--- src/rtl/gpu_pkg.sv ---
// Shared GPU definitions: framebuffer geometry, slot-owner encoding and the
// default write-starvation limit used by the framebuffer port arbiter.
package gpu_pkg;

  localparam int unsigned FB_ADDR_W            = 16;  // {row[7:0], col[7:0]}
  localparam int unsigned FB_DATA_W            = 8;   // RRGGBB in [5:0]
  localparam int unsigned STARVE_LIMIT_DEFAULT = 64;

  // Who owns the single RAM port in a given cycle.
  typedef enum logic [1:0] {
    OWN_NONE   = 2'd0,
    OWN_VGA    = 2'd1,
    OWN_DRAIN  = 2'd2,
    OWN_CPU_RD = 2'd3
  } owner_e;

endpackage

--- src/rtl/fb_wbuf.sv ---
// Single-entry posted write buffer for the CPU draw port.
// Ports:
//   clk, rst             clock, synchronous active-high reset
//   push, push_addr/data load an entry (wins over pop when both are set)
//   pop                  entry is written to RAM this cycle
//   full                 buffer holds an entry
//   buf_addr, buf_data   buffered entry
module fb_wbuf
  import gpu_pkg::*;
#(
  parameter int unsigned ADDR_W = FB_ADDR_W,
  parameter int unsigned DATA_W = FB_DATA_W
) (
  input  logic              clk,
  input  logic              rst,
  input  logic              push,
  input  logic [ADDR_W-1:0] push_addr,
  input  logic [DATA_W-1:0] push_data,
  input  logic              pop,
  output logic              full,
  output logic [ADDR_W-1:0] buf_addr,
  output logic [DATA_W-1:0] buf_data
);

  logic              full_q;
  logic [ADDR_W-1:0] addr_q;
  logic [DATA_W-1:0] data_q;

  // A push in the same cycle as a pop refills the entry, so full stays set.
  always_ff @(posedge clk) begin
    if (rst) begin
      full_q <= 1'b0;
      addr_q <= '0;
      data_q <= '0;
    end else if (push) begin
      full_q <= 1'b1;
      addr_q <= push_addr;
      data_q <= push_data;
    end else if (pop) begin
      full_q <= 1'b0;
    end
  end

  assign full     = full_q;
  assign buf_addr = addr_q;
  assign buf_data = data_q;

endmodule

--- src/rtl/fb_port_arbiter.sv ---
// Framebuffer port arbiter: shares one synchronous-read RAM port between the
// VGA scan-out (absolute priority) and the CPU/GPU draw port (valid/ready).
// CPU writes are posted through fb_wbuf; CPU reads return 2 cycles after the
// handshake with cpu_rvalid.
// Ports:
//   clk, rst                        clock, synchronous active-high reset
//   vga_req, vga_addr, vga_data     scan-out read; vga_data valid 2 cycles later
//   cpu_valid/we/addr/wdata/ready   draw-port request handshake
//   cpu_rdata, cpu_rvalid           draw-port read return
//   mem_en/we/addr/wdata, mem_rdata RAM port
// Optional feature: define STARVE_GUARD_EN to force a drain after a posted
// write has been blocked by vga_req for STARVE_LIMIT cycles.
module fb_port_arbiter
  import gpu_pkg::*;
#(
  parameter int unsigned ADDR_W       = FB_ADDR_W,
  parameter int unsigned DATA_W       = FB_DATA_W,
  parameter int unsigned STARVE_LIMIT = STARVE_LIMIT_DEFAULT
) (
  input  logic              clk,
  input  logic              rst,
  input  logic              vga_req,
  input  logic [ADDR_W-1:0] vga_addr,
  output logic [DATA_W-1:0] vga_data,
  input  logic              cpu_valid,
  input  logic              cpu_we,
  input  logic [ADDR_W-1:0] cpu_addr,
  input  logic [DATA_W-1:0] cpu_wdata,
  output logic              cpu_ready,
  output logic [DATA_W-1:0] cpu_rdata,
  output logic              cpu_rvalid,
  output logic              mem_en,
  output logic              mem_we,
  output logic [ADDR_W-1:0] mem_addr,
  output logic [DATA_W-1:0] mem_wdata,
  input  logic [DATA_W-1:0] mem_rdata
);

  owner_e            owner, owner_q;
  logic              full, drain_now, force_drain;
  logic              rd_pending, rd_ready, rd_hs, wr_hs;
  logic [ADDR_W-1:0] buf_addr, addr_hold_q;
  logic [DATA_W-1:0] buf_data, wdata_hold_q;
  logic [DATA_W-1:0] vga_data_q, cpu_rdata_q;
  logic              cpu_rvalid_q;

`ifdef STARVE_GUARD_EN
  localparam int unsigned CNT_W = $clog2(STARVE_LIMIT + 1);
  logic [CNT_W-1:0] starve_q;

  assign force_drain = full && vga_req && (starve_q == CNT_W'(STARVE_LIMIT));

  // Counts cycles a buffered write is held off by scan-out.
  always_ff @(posedge clk) begin
    if (rst) begin
      starve_q <= '0;
    end else if (owner == OWN_DRAIN) begin
      starve_q <= '0;
    end else if (full && vga_req) begin
      starve_q <= starve_q + 1'b1;
    end
  end
`else
  logic [31:0] starve_limit_unused;
  assign starve_limit_unused = 32'(STARVE_LIMIT);
  assign force_drain = 1'b0;
`endif

  // The single read slot is held for the cycle after a CPU read handshake.
  assign rd_pending = (owner_q == OWN_CPU_RD);
  assign drain_now  = full && (force_drain || !vga_req);
  // Reads wait for an empty buffer, which gives read-after-write coherence.
  assign rd_ready   = !vga_req && !full && !rd_pending;
  assign cpu_ready  = cpu_we ? (!full || drain_now) : rd_ready;
  assign rd_hs      = cpu_valid && !cpu_we && rd_ready;
  assign wr_hs      = cpu_valid && cpu_we && cpu_ready;

  always_comb begin
    owner = OWN_NONE;
    if (force_drain)  owner = OWN_DRAIN;
    else if (vga_req) owner = OWN_VGA;
    else if (full)    owner = OWN_DRAIN;
    else if (rd_hs)   owner = OWN_CPU_RD;
  end

  fb_wbuf #(
    .ADDR_W (ADDR_W),
    .DATA_W (DATA_W)
  ) u_wbuf (
    .clk       (clk),
    .rst       (rst),
    .push      (wr_hs),
    .push_addr (cpu_addr),
    .push_data (cpu_wdata),
    .pop       (owner == OWN_DRAIN),
    .full      (full),
    .buf_addr  (buf_addr),
    .buf_data  (buf_data)
  );

  // Idle slots keep address/data stable to avoid needless RAM pin toggling.
  always_comb begin
    mem_en    = 1'b0;
    mem_we    = 1'b0;
    mem_addr  = addr_hold_q;
    mem_wdata = wdata_hold_q;
    unique case (owner)
      OWN_VGA: begin
        mem_en   = 1'b1;
        mem_addr = vga_addr;
      end
      OWN_DRAIN: begin
        mem_en    = 1'b1;
        mem_we    = 1'b1;
        mem_addr  = buf_addr;
        mem_wdata = buf_data;
      end
      OWN_CPU_RD: begin
        mem_en   = 1'b1;
        mem_addr = cpu_addr;
      end
      default: ;
    endcase
  end

  always_ff @(posedge clk) begin
    if (rst) begin
      owner_q      <= OWN_NONE;
      addr_hold_q  <= '0;
      wdata_hold_q <= '0;
      vga_data_q   <= '0;
      cpu_rdata_q  <= '0;
      cpu_rvalid_q <= 1'b0;
    end else begin
      owner_q      <= owner;
      cpu_rvalid_q <= (owner_q == OWN_CPU_RD);
      if (mem_en) addr_hold_q  <= mem_addr;
      if (mem_we) wdata_hold_q <= mem_wdata;
      if (owner_q == OWN_VGA)    vga_data_q  <= mem_rdata;
      if (owner_q == OWN_CPU_RD) cpu_rdata_q <= mem_rdata;
    end
  end

  assign vga_data   = vga_data_q;
  assign cpu_rdata  = cpu_rdata_q;
  assign cpu_rvalid = cpu_rvalid_q;

endmodule

--- config.mk ---
export PLATFORM = asap7
export DESIGN_NAME = fb_port_arbiter
export DESIGN_NICKNAME = d
export VERILOG_FILES = /design/src/rtl/gpu_pkg.sv /design/src/rtl/fb_wbuf.sv /design/src/rtl/fb_port_arbiter.sv
export SDC_FILE = /design/constraint.sdc
export NUM_CORES = 1
export LEC_CHECK = 0
export BUFFER_PORTS_ARGS = -buffer_cell BUFx2_ASAP7_75t_R
export CAP_MARGIN = 40
export CORE_ASPECT_RATIO = 0.8
export CORE_MARGIN = 1.5
export CORE_UTILIZATION = 48
export CORNER = TC
export DETAILED_ROUTE_END_ITERATION = 7
export MAX_ROUTING_LAYER = M5
export PLACE_DENSITY = 0.77
export SYNTH_ARGS = -nofsm -noshare
export SYNTH_HDL_FRONTEND = slang
export SYNTH_SLANG_ARGS = --single-unit
--- constraint.sdc ---
# times in ps, capacitances in fF
create_clock -name clk -period 250 [get_ports clk]
set_input_delay 0 -clock clk [delete_from_list [all_inputs] [get_ports clk]]
set_output_delay 0 -clock clk [all_outputs]
set_load 10 [all_outputs]
==> metrics.csv, run 1 <==
stage,metric,value,unit
timing,RSZ-0062 raised after global routing,true,
drt,DR WL/cell,1.86,um
timing,Fmax,3480,MHz
cells_and_area,Layout area overhead,44.0,%
cells_and_area,"non-filler cells, final",612,
timing,final period utilization,1.15,
critical_path,crit end category,primary output,
yosys,Syn. warnings,1,
cells_and_area,Layout Nets,598,
grt,vias in the first global route,3867,
clock_tree,Longest Clk Path Bufs,2,
floorplan,IO Pins,97,
power_and_ir_drop,PwrDens,12300,nW/um^2
place,number of port buffers,96,
critical_path,CP Buf/Inv Count,2,
power_and_ir_drop,Reg power frac,0.438,
critical_path,Worst path depth,6,
drt,DRC,0,
power_and_ir_drop,Net Sw Power,258,uW
hold_path,hold crit path type,primary input to flip-flop,
floorplan,Std-Cell Rows,31,
critical_path,crit path kind,flip-flop to primary output,
yosys,sequential share of the synthesized area,0.433,
place,hpwl dp,714,um
cells_and_area,fill count,432,
critical_path,crit-path max FO,10,
grt,total grt overflow,0,
power_and_ir_drop,Leakage,0.0641,uW
timing,Clock Skews,3.40,ps
clock_tree,CTS tree,done,
power_and_ir_drop,switching share of power,0.317,
yosys,"Distinct cells, synth",23,
place,placed cell count,496,
clock_tree,CTS root buf,BUFx4,
cells_and_area,post-route cell area,65.9,um^2
timing,worst slew pin tran,103,ps
timing,Slew headroom,0.678,
outcome,failing checks,negative setup slack,
floorplan,CORE AREA,90.8,um^2
timing,final slew viol count,0,
yosys,post-synthesis register bit count,68,
drt,ANT nets after route,0,
clock_tree,Num CTS Buffers,9,
critical_path,crit path max-delay cell type,DFFHQNx1,
grt,first-pass GRT wire length,1750,um
power_and_ir_drop,Power Internal,556,uW
critical_path,worst path required time,250,ps
clock_tree,clock sink count,68,
cells_and_area,Finished Core Util,0.725,
outcome,status,finished with violations,
clock_tree,clk slew on worst S/H paths,24,ps
critical_path,type of origin of the critical path,flip-flop,
power_and_ir_drop,VDD IR-drop max,0.00542,V
run,Max-Cap Viols,0,
clock_tree,CTS H-tree lvls,3,
critical_path,family with the most delay on the worst path,compound AO/OA/AOI/OAI gates,
drt,DRT iter0 DRCs,118,
critical_path,"most used cell, CP",BUFx6f,
power_and_ir_drop,combinational share of power,0.297,
critical_path,worst path cell trace,"OR2x6, AND5x2, BUFx6f, AO221x1, AO21x1, BUFx6f",
grt,largest net degree at the start of global routing,37,
yosys,synthesized instance count,352,
timing,final setup vio count,25,
critical_path,"Largest stage delay, worst path",58,ps
yosys,Mapped Nets,405,
hold_path,Hold Crit Depth,4,
critical_path,Critical Path AT,287,ps
floorplan,die area,163,um^2
cells_and_area,diode count,0,
floorplan,die extent in y,11.7,um
drt,vias per cell,6.50,
clock_tree,worst skew pair latency,61,ps
critical_path,cells on worst reg2reg path,6,
place,Placer Congestion,0.543,
place,placed cell area,53.6,um^2
yosys,synthesized cell area,45.8,um^2
power_and_ir_drop,clock power share,0.265,
floorplan,Initial Util,0.504,
yosys,Syn Area/Cell,0.130,um^2
cells_and_area,share of post-route cells with drive strength above 1,0.576,
drt,final WL,1140,um
grt,GR Util All Layers,0.106,
floorplan,Die Width,13.9,um
drt,Via Count,3976,
power_and_ir_drop,total power,814,uW
timing,Setup WS post-layout,-37.3,ps
timing,final hold vios,0,
drt,First-pass DRT Iterations,4,
timing,Tmin final,287,ps
==> logic make-up (layout without fill, tap and decap cells) <==
kind of cell    after synthesis  in the layout  synth area share
simple gates                 90             90             0.182
compound gates              110            110             0.274
buf+inv                      84            282             0.111
flops                        68             68             0.433
==> Yosys cell counts <==
| library cell | number | area [um^2] |
|---|---|---|
| INVx3 | 1 | 0.0729 |
| OA21x2 | 1 | 0.102 |
| AO22x1 | 1 | 0.131 |
| INVx2 | 1 | 0.0583 |
| BUFx2 | 20 | 1.46 |
| BUFx12f | 2 | 0.525 |
| BUFx3 | 5 | 0.437 |
| OR2x2 | 1 | 0.0875 |
| AOI21x1 | 9 | 1.05 |
| AO221x1 | 16 | 2.33 |
| DFFHQNx1 | 68 | 19.8 |
| NOR2x1 | 1 | 0.0875 |
| BUFx6f | 1 | 0.146 |
| INVx1 | 54 | 2.36 |
| OA211x2 | 57 | 6.65 |
| AND5x2 | 1 | 0.292 |
| OR3x1 | 32 | 2.80 |
| AND2x2 | 16 | 1.40 |
| AO21x1 | 26 | 2.27 |
| NAND2x1 | 36 | 3.15 |
| NOR2x2 | 1 | 0.146 |
| AND3x4 | 1 | 0.204 |
| OR2x6 | 1 | 0.175 |
==> layout by cell type (no fill, tap or decap), types with 10 or more instances in the layout <==
cell and instances:
AO21x1 18, AO221x1 16, BUFx2 164, BUFx4 10, BUFx6f 33, DFFHQNx1 68, INVx1 53, NAND2x1 35
OA211x2 57, OR3x1 32
==> tightest hold or removal path: cells and delay by family <==
family,cells,cell delay [ps]
buf+inv,3,49
compound gates,1,30
==> final timing paths <==
check                                      from            endpoint  slack [ps]
worst max-delay path                 owner_q[1]         mem_addr[1]         -37
worst min register to register  wdata_hold_q[5]     wdata_hold_q[5]          70
worst min-delay path               cpu_wdata[4]  u_wbuf.buf_data[4]           3
worst max register to register      u_wbuf.full  u_wbuf.buf_data[4]         0.7
==> layout make-up <==
cell class,instances,area (um^2),area share
clock inverter,5,0.423,0.00642
sequential,68,19.8,0.301
clock buffer,11,1.20,0.0181
tap,62,1.81,0.0274
multi-input combinational,200,21.6,0.328
inverter,56,2.57,0.0389
timing repair inverter,1,0.102,0.00155
timing repair buffer,209,18.4,0.279
==> power groups by stage <==
stage,Sequential (uW),Clock (uW),Combinational [uW]
2_1_floorplan,368,0,149
3_3_place_gp,368,0,188
3_5_place_dp,369,0,189
4_1_cts,356,218,233
5_1_grt,357,228,251
6_report,356,216,242
==> registers in the layout, summed over array words and instances, names as in the netlist <==
name	flops
addr_hold_q	16
u_wbuf.buf_addr	16
cpu_rdata	8
u_wbuf.buf_data	8
vga_data	8
wdata_hold_q	8
owner_q	2
cpu_rvalid	1
u_wbuf.full	1
==> per-layer routing <==
metal,global-route usage,wire [um],vias up
M6,-,0,0
M1,-,-,1597
M7,-,0,-
M5,0.0356,73,0
M2,0.163,405,2058
M3,0.167,557,251
M4,0.0304,103,70
==> repair_timing <==
action | 4_1_cts | 5_1_grt
hold buffers | 87 | 5
endpoints found under the hold margin | 59 | 5
cloned | 0 | 4
setup endpoints to repair | 25 | 26
gates resized for setup | 78 | 23
setup buffers | 2 | 2
pin swaps | 6 | 7
==> stage by stage <==
stage / setup TNS, ps / worst slack (ps) / hold slack (ps)
floorplan: -96.2 / -10.5 / -5.29
global route: -927 / -44.7 / 0.476
CTS: -694 / -34.9 / 0.0685
detailed placement: 0 / 2.48 / 17.5
global placement: 0 / 4.66 / 18.0
finish: -684 / -37.3 / 2.58
Note: power is estimated with default switching activity, not from simulation.
==> run 2, diff against run 1 <==
--- a/config.mk
+++ b/config.mk
@@ -9,11 +9,11 @@
 export CAP_MARGIN = 40
 export CORE_ASPECT_RATIO = 0.8
 export CORE_MARGIN = 1.5
-export CORE_UTILIZATION = 48
+export CORE_UTILIZATION = 45
 export CORNER = TC
 export DETAILED_ROUTE_END_ITERATION = 7
 export MAX_ROUTING_LAYER = M5
-export PLACE_DENSITY = 0.77
+export PLACE_DENSITY = 0.73
 export SYNTH_ARGS = -nofsm -noshare
 export SYNTH_HDL_FRONTEND = slang
 export SYNTH_SLANG_ARGS = --single-unit
==> run 2 against run 1 <==
Effect of this change:
- the flow still finishes with violations (negative setup slack)
- maximum frequency increased by 2.3%
- combinational power is essentially flat
- die area up 5.1%
- critical path type unchanged
- first-iteration DRC count is 4.2% higher
- sequential share of layout area about the same
- utilization is 4.6 points lower
==> metrics.csv, run 2 (synthesized netlist as in run 1, its figures left out) <==
stage,metric,value,unit,change
clock_tree,clk slew on worst S/H paths,21,ps,-4 ps
timing,Tmin final,281,ps,-6.57 ps
floorplan,die extent in y,12.0,um,+2.4%
power_and_ir_drop,Net Sw Power,240,uW,-6.8%
place,number of port buffers,96,,unchanged
grt,vias in the first global route,3837,,-0.78%
critical_path,crit path kind,flip-flop to primary output,,
place,hpwl dp,713,um,-0.15%
power_and_ir_drop,Power Internal,543,uW,-2.4%
timing,final hold vios,0,,unchanged
grt,largest net degree at the start of global routing,35,,-5.4%
grt,first-pass GRT wire length,1890,um,+7.9%
cells_and_area,Layout area overhead,44.0,%,unchanged
cells_and_area,fill count,509,,+18%
floorplan,CORE AREA,97.0,um^2,+6.8%
floorplan,die area,172,um^2,+5.1%
critical_path,Reg-to-Reg End,addr_hold_q[5],,
clock_tree,CTS root buf,BUFx4,,
hold_path,Hold Crit Depth,5,,+1
drt,ANT nets after route,0,,unchanged
cells_and_area,"most common cell after layout, fill and taps aside",BUFx2,,
outcome,status,finished with violations,,
timing,Clock Skews,3.56,ps,+0.162 ps
place,Placer Congestion,0.545,,+0.39%
timing,final slew viol count,0,,unchanged
power_and_ir_drop,VDD IR-drop max,0.00702,V,+30%
timing,Slew headroom,0.763,,+0.0856
timing,Setup WS post-layout,-30.7,ps,+6.57 ps
floorplan,IO Pins,97,,unchanged
grt,GR Util All Layers,0.108,,+0.00265
cells_and_area,Layout Nets,594,,-0.67%
outcome,failing checks,negative setup slack,,
power_and_ir_drop,PwrDens,11900,nW/um^2,-3.8%
critical_path,worst setup path endpoint,mem_addr[5],,
timing,Fmax,3560,MHz,+2.3%
critical_path,CP Launch Point,u_wbuf.full,,
critical_path,RR Startpoint,owner_q[0],,
power_and_ir_drop,Reg power frac,0.456,,+0.018
drt,vias per cell,6.63,,+2.0%
power_and_ir_drop,total power,783,uW,-3.8%
hold_path,worst hold start,rst,,
power_and_ir_drop,Leakage,0.0642,uW,+0.22%
clock_tree,worst skew pair latency,61,ps,about the same
timing,final setup vio count,26,,+4.0%
power_and_ir_drop,switching share of power,0.307,,-0.00992
critical_path,r2r setup slk,18,ps,+17 ps
cells_and_area,most frequent cells in the layout,"157 x BUFx2, 67 x DFFHQNx1, 57 x OA211x2",,
hold_path,hold crit path type,primary input to flip-flop,,
critical_path,Critical Path AT,281,ps,-7 ps
critical_path,type of origin of the critical path,flip-flop,,
cells_and_area,share of post-route cells with drive strength above 1,0.573,,-0.00362
drt,First-pass DRT Iterations,3,,-1
run,Max-Cap Viols,0,,unchanged
critical_path,crit-path max FO,6,,-4
floorplan,Initial Util,0.472,,-0.0322
critical_path,crit end category,primary output,,
timing,final period utilization,1.12,,-0.0263
clock_tree,Num CTS Buffers,9,,unchanged
timing,RSZ-0062 raised after global routing,true,,
cells_and_area,diode count,0,,unchanged
drt,final WL,1170,um,+2.5%
clock_tree,Longest Clk Path Bufs,2,,unchanged
drt,DRT iter0 DRCs,123,,+4.2%
power_and_ir_drop,clock power share,0.233,,-0.032
clock_tree,CTS tree,done,,
drt,DRC,0,,unchanged
clock_tree,CTS H-tree lvls,3,,unchanged
place,pre-CTS setup slack,2.68,ps,+0.199 ps
drt,DR WL/cell,1.92,um,+3.3%
drt,Via Count,4023,,+1.2%
critical_path,worst path required time,250,ps,about the same
floorplan,Die Width,14.3,um,+2.6%
critical_path,cells on worst reg2reg path,5,,-1
clock_tree,clock sink count,68,,unchanged
floorplan,Std-Cell Rows,32,,+3.2%
power_and_ir_drop,combinational share of power,0.311,,+0.014
grt,total grt overflow,0,,unchanged
timing,worst slew pin tran,75.8,ps,-27.4 ps
==> run 2: cell count changes in the layout (fill, tap and decap cells not counted), moves of 2 or more <==
cell,before,now
AND5x2,1,3
BUFx2,164,157
BUFx6f,33,36
INVx3,4,1
INVx5,3,1
==> run 2: worst max-delay path, stage by stage, from the launching register on <==
cell,delay [ps]
DFFHQNx2,67
BUFx6f,26
BUFx6f,20
OR3x1,29
INVx1,9
AO221x1,23
AO21x1,21
BUFx6f,24
==> run 2: through the flow <==
stage	hold slack [ps]	setup TNS, ps	utilization	cell area (um^2)	cells
floorplan	-5.29	-96.2	-	45.9	352
global placement	18.3	0	0.552	53.6	497
detailed placement	18.0	0	0.552	53.6	497
CTS	1.24	-655	0.677	65.7	606
global route	0.0149	-937	0.679	65.9	607
finish	2.60	-661	0.679	65.9	607
==> run 2: cell type report <==
| class | instances | area (um^2) | area share |
|---|---|---|---|
| multi-input cells | 202 | 22.1 | 0.336 |
| flip-flops and latches | 68 | 19.8 | 0.301 |
| repair buffers | 203 | 18.2 | 0.276 |
| inverters | 56 | 2.57 | 0.0389 |
| well taps | 64 | 1.87 | 0.0283 |
| clock buffers | 13 | 1.21 | 0.0184 |
| repair inverters | 1 | 0.102 | 0.00155 |
==> run 2: repair_timing <==
| item | 4_1_cts | 5_1_grt |
|---|---|---|
| gates cloned | 6 | 0 |
| gates resized for setup | 110 | 7 |
| endpoints found under the setup margin | 27 | 27 |
| setup buffers | 6 | 3 |
| hold buffers | 84 | 0 |
| pin swaps | 24 | 8 |
| endpoints found under the hold margin | 58 | 0 |
==> run 2: per-layer routing <==
metal / share of wire / global-route usage / wire length (um) / vias to the layer above
M1: - / - / - / 1594
M2: 0.37 / 0.179 / 433 / 2094
M4: 0.099 / 0.0341 / 116 / 67
M7: 0 / - / 0 / -
M5: 0.064 / 0.0379 / 75 / 0
M6: 0 / - / 0 / 0
M3: 0.46 / 0.158 / 542 / 268
==> run 2: worst min path at each step <==
stage,to
after global placement,u_wbuf.full
after global routing,u_wbuf.buf_data[2]
after detailed placement,u_wbuf.full
after floorplan,u_wbuf.full
final,cpu_rvalid
after CTS,u_wbuf.buf_data[3]
==> run 2: power groups by stage <==
stage | Clock [uW] | Sequential (uW) | Combinational [uW]
after floorplan | 0 | 368 | 149
after global placement | 0 | 369 | 188
after detailed placement | 0 | 369 | 188
after CTS | 185 | 357 | 242
after global routing | 195 | 358 | 252
final | 182 | 357 | 244
==> run 3, diff against run 2 <==
--- a/config.mk
+++ b/config.mk
@@ -14,6 +14,7 @@
 export DETAILED_ROUTE_END_ITERATION = 7
 export MAX_ROUTING_LAYER = M5
 export PLACE_DENSITY = 0.73
+export RECOVER_POWER = 50
 export SYNTH_ARGS = -nofsm -noshare
 export SYNTH_HDL_FRONTEND = slang
 export SYNTH_SLANG_ARGS = --single-unit
==> run 3 against run 2 <==
Effect of this change:
- the flow still finishes with violations (negative setup slack)
- maximum frequency about the same
- combinational power about the same
- sequential power about the same
- worst setup slack better by 0.12 ps
- highest routed layer unchanged
- worst hold slack worse by 0.45 ps
- first-iteration DRC count up 3.3%
- clock power about the same
- final area down 0.24%
- non-clock buffer count unchanged
==> metrics.csv, run 3 (synthesized netlist as in run 1, its figures left out) <==
stage,metric,value,unit,change
critical_path,Critical Path AT,281,ps,about the same
drt,final WL,1160,um,-0.34%
hold_path,hold crit path type,primary input to flip-flop,,
outcome,failing checks,negative setup slack,,
cells_and_area,Layout area overhead,43.6,%,
timing,RSZ-0062 raised after global routing,true,,
place,number of port buffers,96,,unchanged
grt,GR Util All Layers,0.108,,unchanged
critical_path,type of origin of the critical path,flip-flop,,
clock_tree,Longest Clk Path Bufs,2,,unchanged
cells_and_area,Finished Core Util,0.677,,-0.00165
timing,final slew viol count,0,,unchanged
drt,ANT nets after route,0,,unchanged
timing,final period utilization,1.12,,about the same
clock_tree,CTS H-tree lvls,3,,unchanged
floorplan,CORE AREA,97.0,um^2,unchanged
grt,first-pass GRT wire length,1890,um,unchanged
timing,Slew headroom,0.747,,-0.0156
drt,First-pass DRT Iterations,4,,+1
critical_path,cells on worst reg2reg path,6,,+1
grt,total grt overflow,0,,unchanged
floorplan,die area,172,um^2,unchanged
cells_and_area,Layout Nets,594,,unchanged
cells_and_area,diode count,0,,unchanged
floorplan,die extent in y,12.0,um,unchanged
clock_tree,CTS root buf,BUFx4,,
outcome,status,finished with violations,,
hold_path,Hold Crit Depth,5,,unchanged
place,hpwl dp,713,um,unchanged
floorplan,Initial Util,0.472,,unchanged
clock_tree,Num CTS Buffers,9,,unchanged
timing,worst slew pin tran,80.8,ps,+5.00 ps
drt,Via Count,3999,,-0.60%
drt,DRT iter0 DRCs,127,,+3.3%
power_and_ir_drop,PwrDens,11900,nW/um^2,+0.18%
critical_path,crit end category,primary output,,
timing,final setup vio count,26,,unchanged
floorplan,Die Width,14.3,um,unchanged
power_and_ir_drop,Leakage,0.0637,uW,-0.82%
place,placed cell count,497,,unchanged
drt,DRC,0,,unchanged
timing,Tmin final,281,ps,-0.124 ps
place,Placer Congestion,0.545,,unchanged
power_and_ir_drop,VDD IR-drop max,0.00702,V,about the same
critical_path,crit path kind,flip-flop to primary output,,
cells_and_area,"most common cell after layout, fill and taps aside",BUFx2,,
timing,Fmax,3560,MHz,about the same
clock_tree,clock sink count,68,,unchanged
clock_tree,worst skew pair latency,61,ps,about the same
drt,vias per cell,6.59,,-0.60%
critical_path,worst path required time,250,ps,about the same
timing,final hold vios,0,,unchanged
critical_path,crit-path max FO,6,,unchanged
cells_and_area,"non-filler cells, final",607,,unchanged
timing,Clock Skews,3.48,ps,-0.0878 ps
cells_and_area,most frequent cells in the layout,"160 x BUFx2, 67 x DFFHQNx1, 57 x OA211x2",,
cells_and_area,share of post-route cells with drive strength above 1,0.573,,unchanged
run,Max-Cap Viols,0,,unchanged
grt,largest net degree at the start of global routing,35,,unchanged
timing,setup TNS,-654,ps,+6.94 ps
clock_tree,clk slew on worst S/H paths,20,ps,about the same
drt,DR WL/cell,1.92,um,-0.34%
floorplan,IO Pins,97,,unchanged
grt,vias in the first global route,3837,,unchanged
clock_tree,CTS tree,done,,
timing,Setup WS post-layout,-30.6,ps,+0.124 ps
floorplan,Std-Cell Rows,32,,unchanged
## run 3: path summary, 6_finish.rpt
check                  startpoint                 end  slack [ps]
setup / recovery      u_wbuf.full         mem_addr[5]         -31
hold / removal                rst          cpu_rvalid           2
setup reg to reg      u_wbuf.full  u_wbuf.buf_data[7]           2
hold reg to reg   wdata_hold_q[5]     wdata_hold_q[5]          71
## run 3: metal layers
layer,wire (um),up-vias,track usage,part of all wire
M1,-,1594,-,-
M2,426,2072,0.179,0.37
M3,537,266,0.158,0.46
M4,124,67,0.0341,0.11
M5,76,0,0.0379,0.065
M6,0,0,-,0
M7,0,-,-,0
## run 3: what timing repair did
item / CTS / global route
endpoints found under the hold margin: 58 / 0
gates resized for setup: 110 / 7
pin swaps: 24 / 8
hold buffers: 84 / 0
endpoints found under the setup margin: 27 / 27
setup buffers: 6 / 3
gates cloned: 6 / 0
## run 3: cell type report
class                           instances  area [um^2]
Fill cell                             511         31.3
Multi-Input combinational cell        202         22.1
Sequential cell                        68         19.8
Timing Repair Buffer                  203         18.0
Inverter                               56         2.57
Tap cell                               64         1.87
Clock buffer                           13         1.21
Timing Repair inverter                  1        0.102
## run 3: metrics by stage
stage          worst slack [ps]  hold slack [ps]  total power (uW)  area [um^2]
2_1_floorplan             -10.5            -5.29               517         45.9
3_3_place_gp               5.89             18.3               556         53.6
3_5_place_dp               2.68             18.0               557         53.6
4_1_cts                   -28.1             1.24               784         65.7
5_1_grt                   -40.6           0.0149               805         65.7
6_report                  -30.6             2.15               782         65.7
## run 3: worst max-delay path, cell delays in order, from the launching register on
cell and delay [ps]:
DFFHQNx2 67, BUFx6f 26, BUFx6f 20, OR3x1 29
INVx1 9, AO221x1 23, AO21x1 21, BUFx6f 24
## run 3: where the power goes
| group | total (uW) | internal [uW] | switching, uW | leakage (uW) |
|---|---|---|---|---|
| sequential | 357 | 347 | 10.2 | 0.0153 |
| clock | 182 | 80.3 | 102 | 0.00135 |
| combinational | 243 | 115 | 128 | 0.0470 |
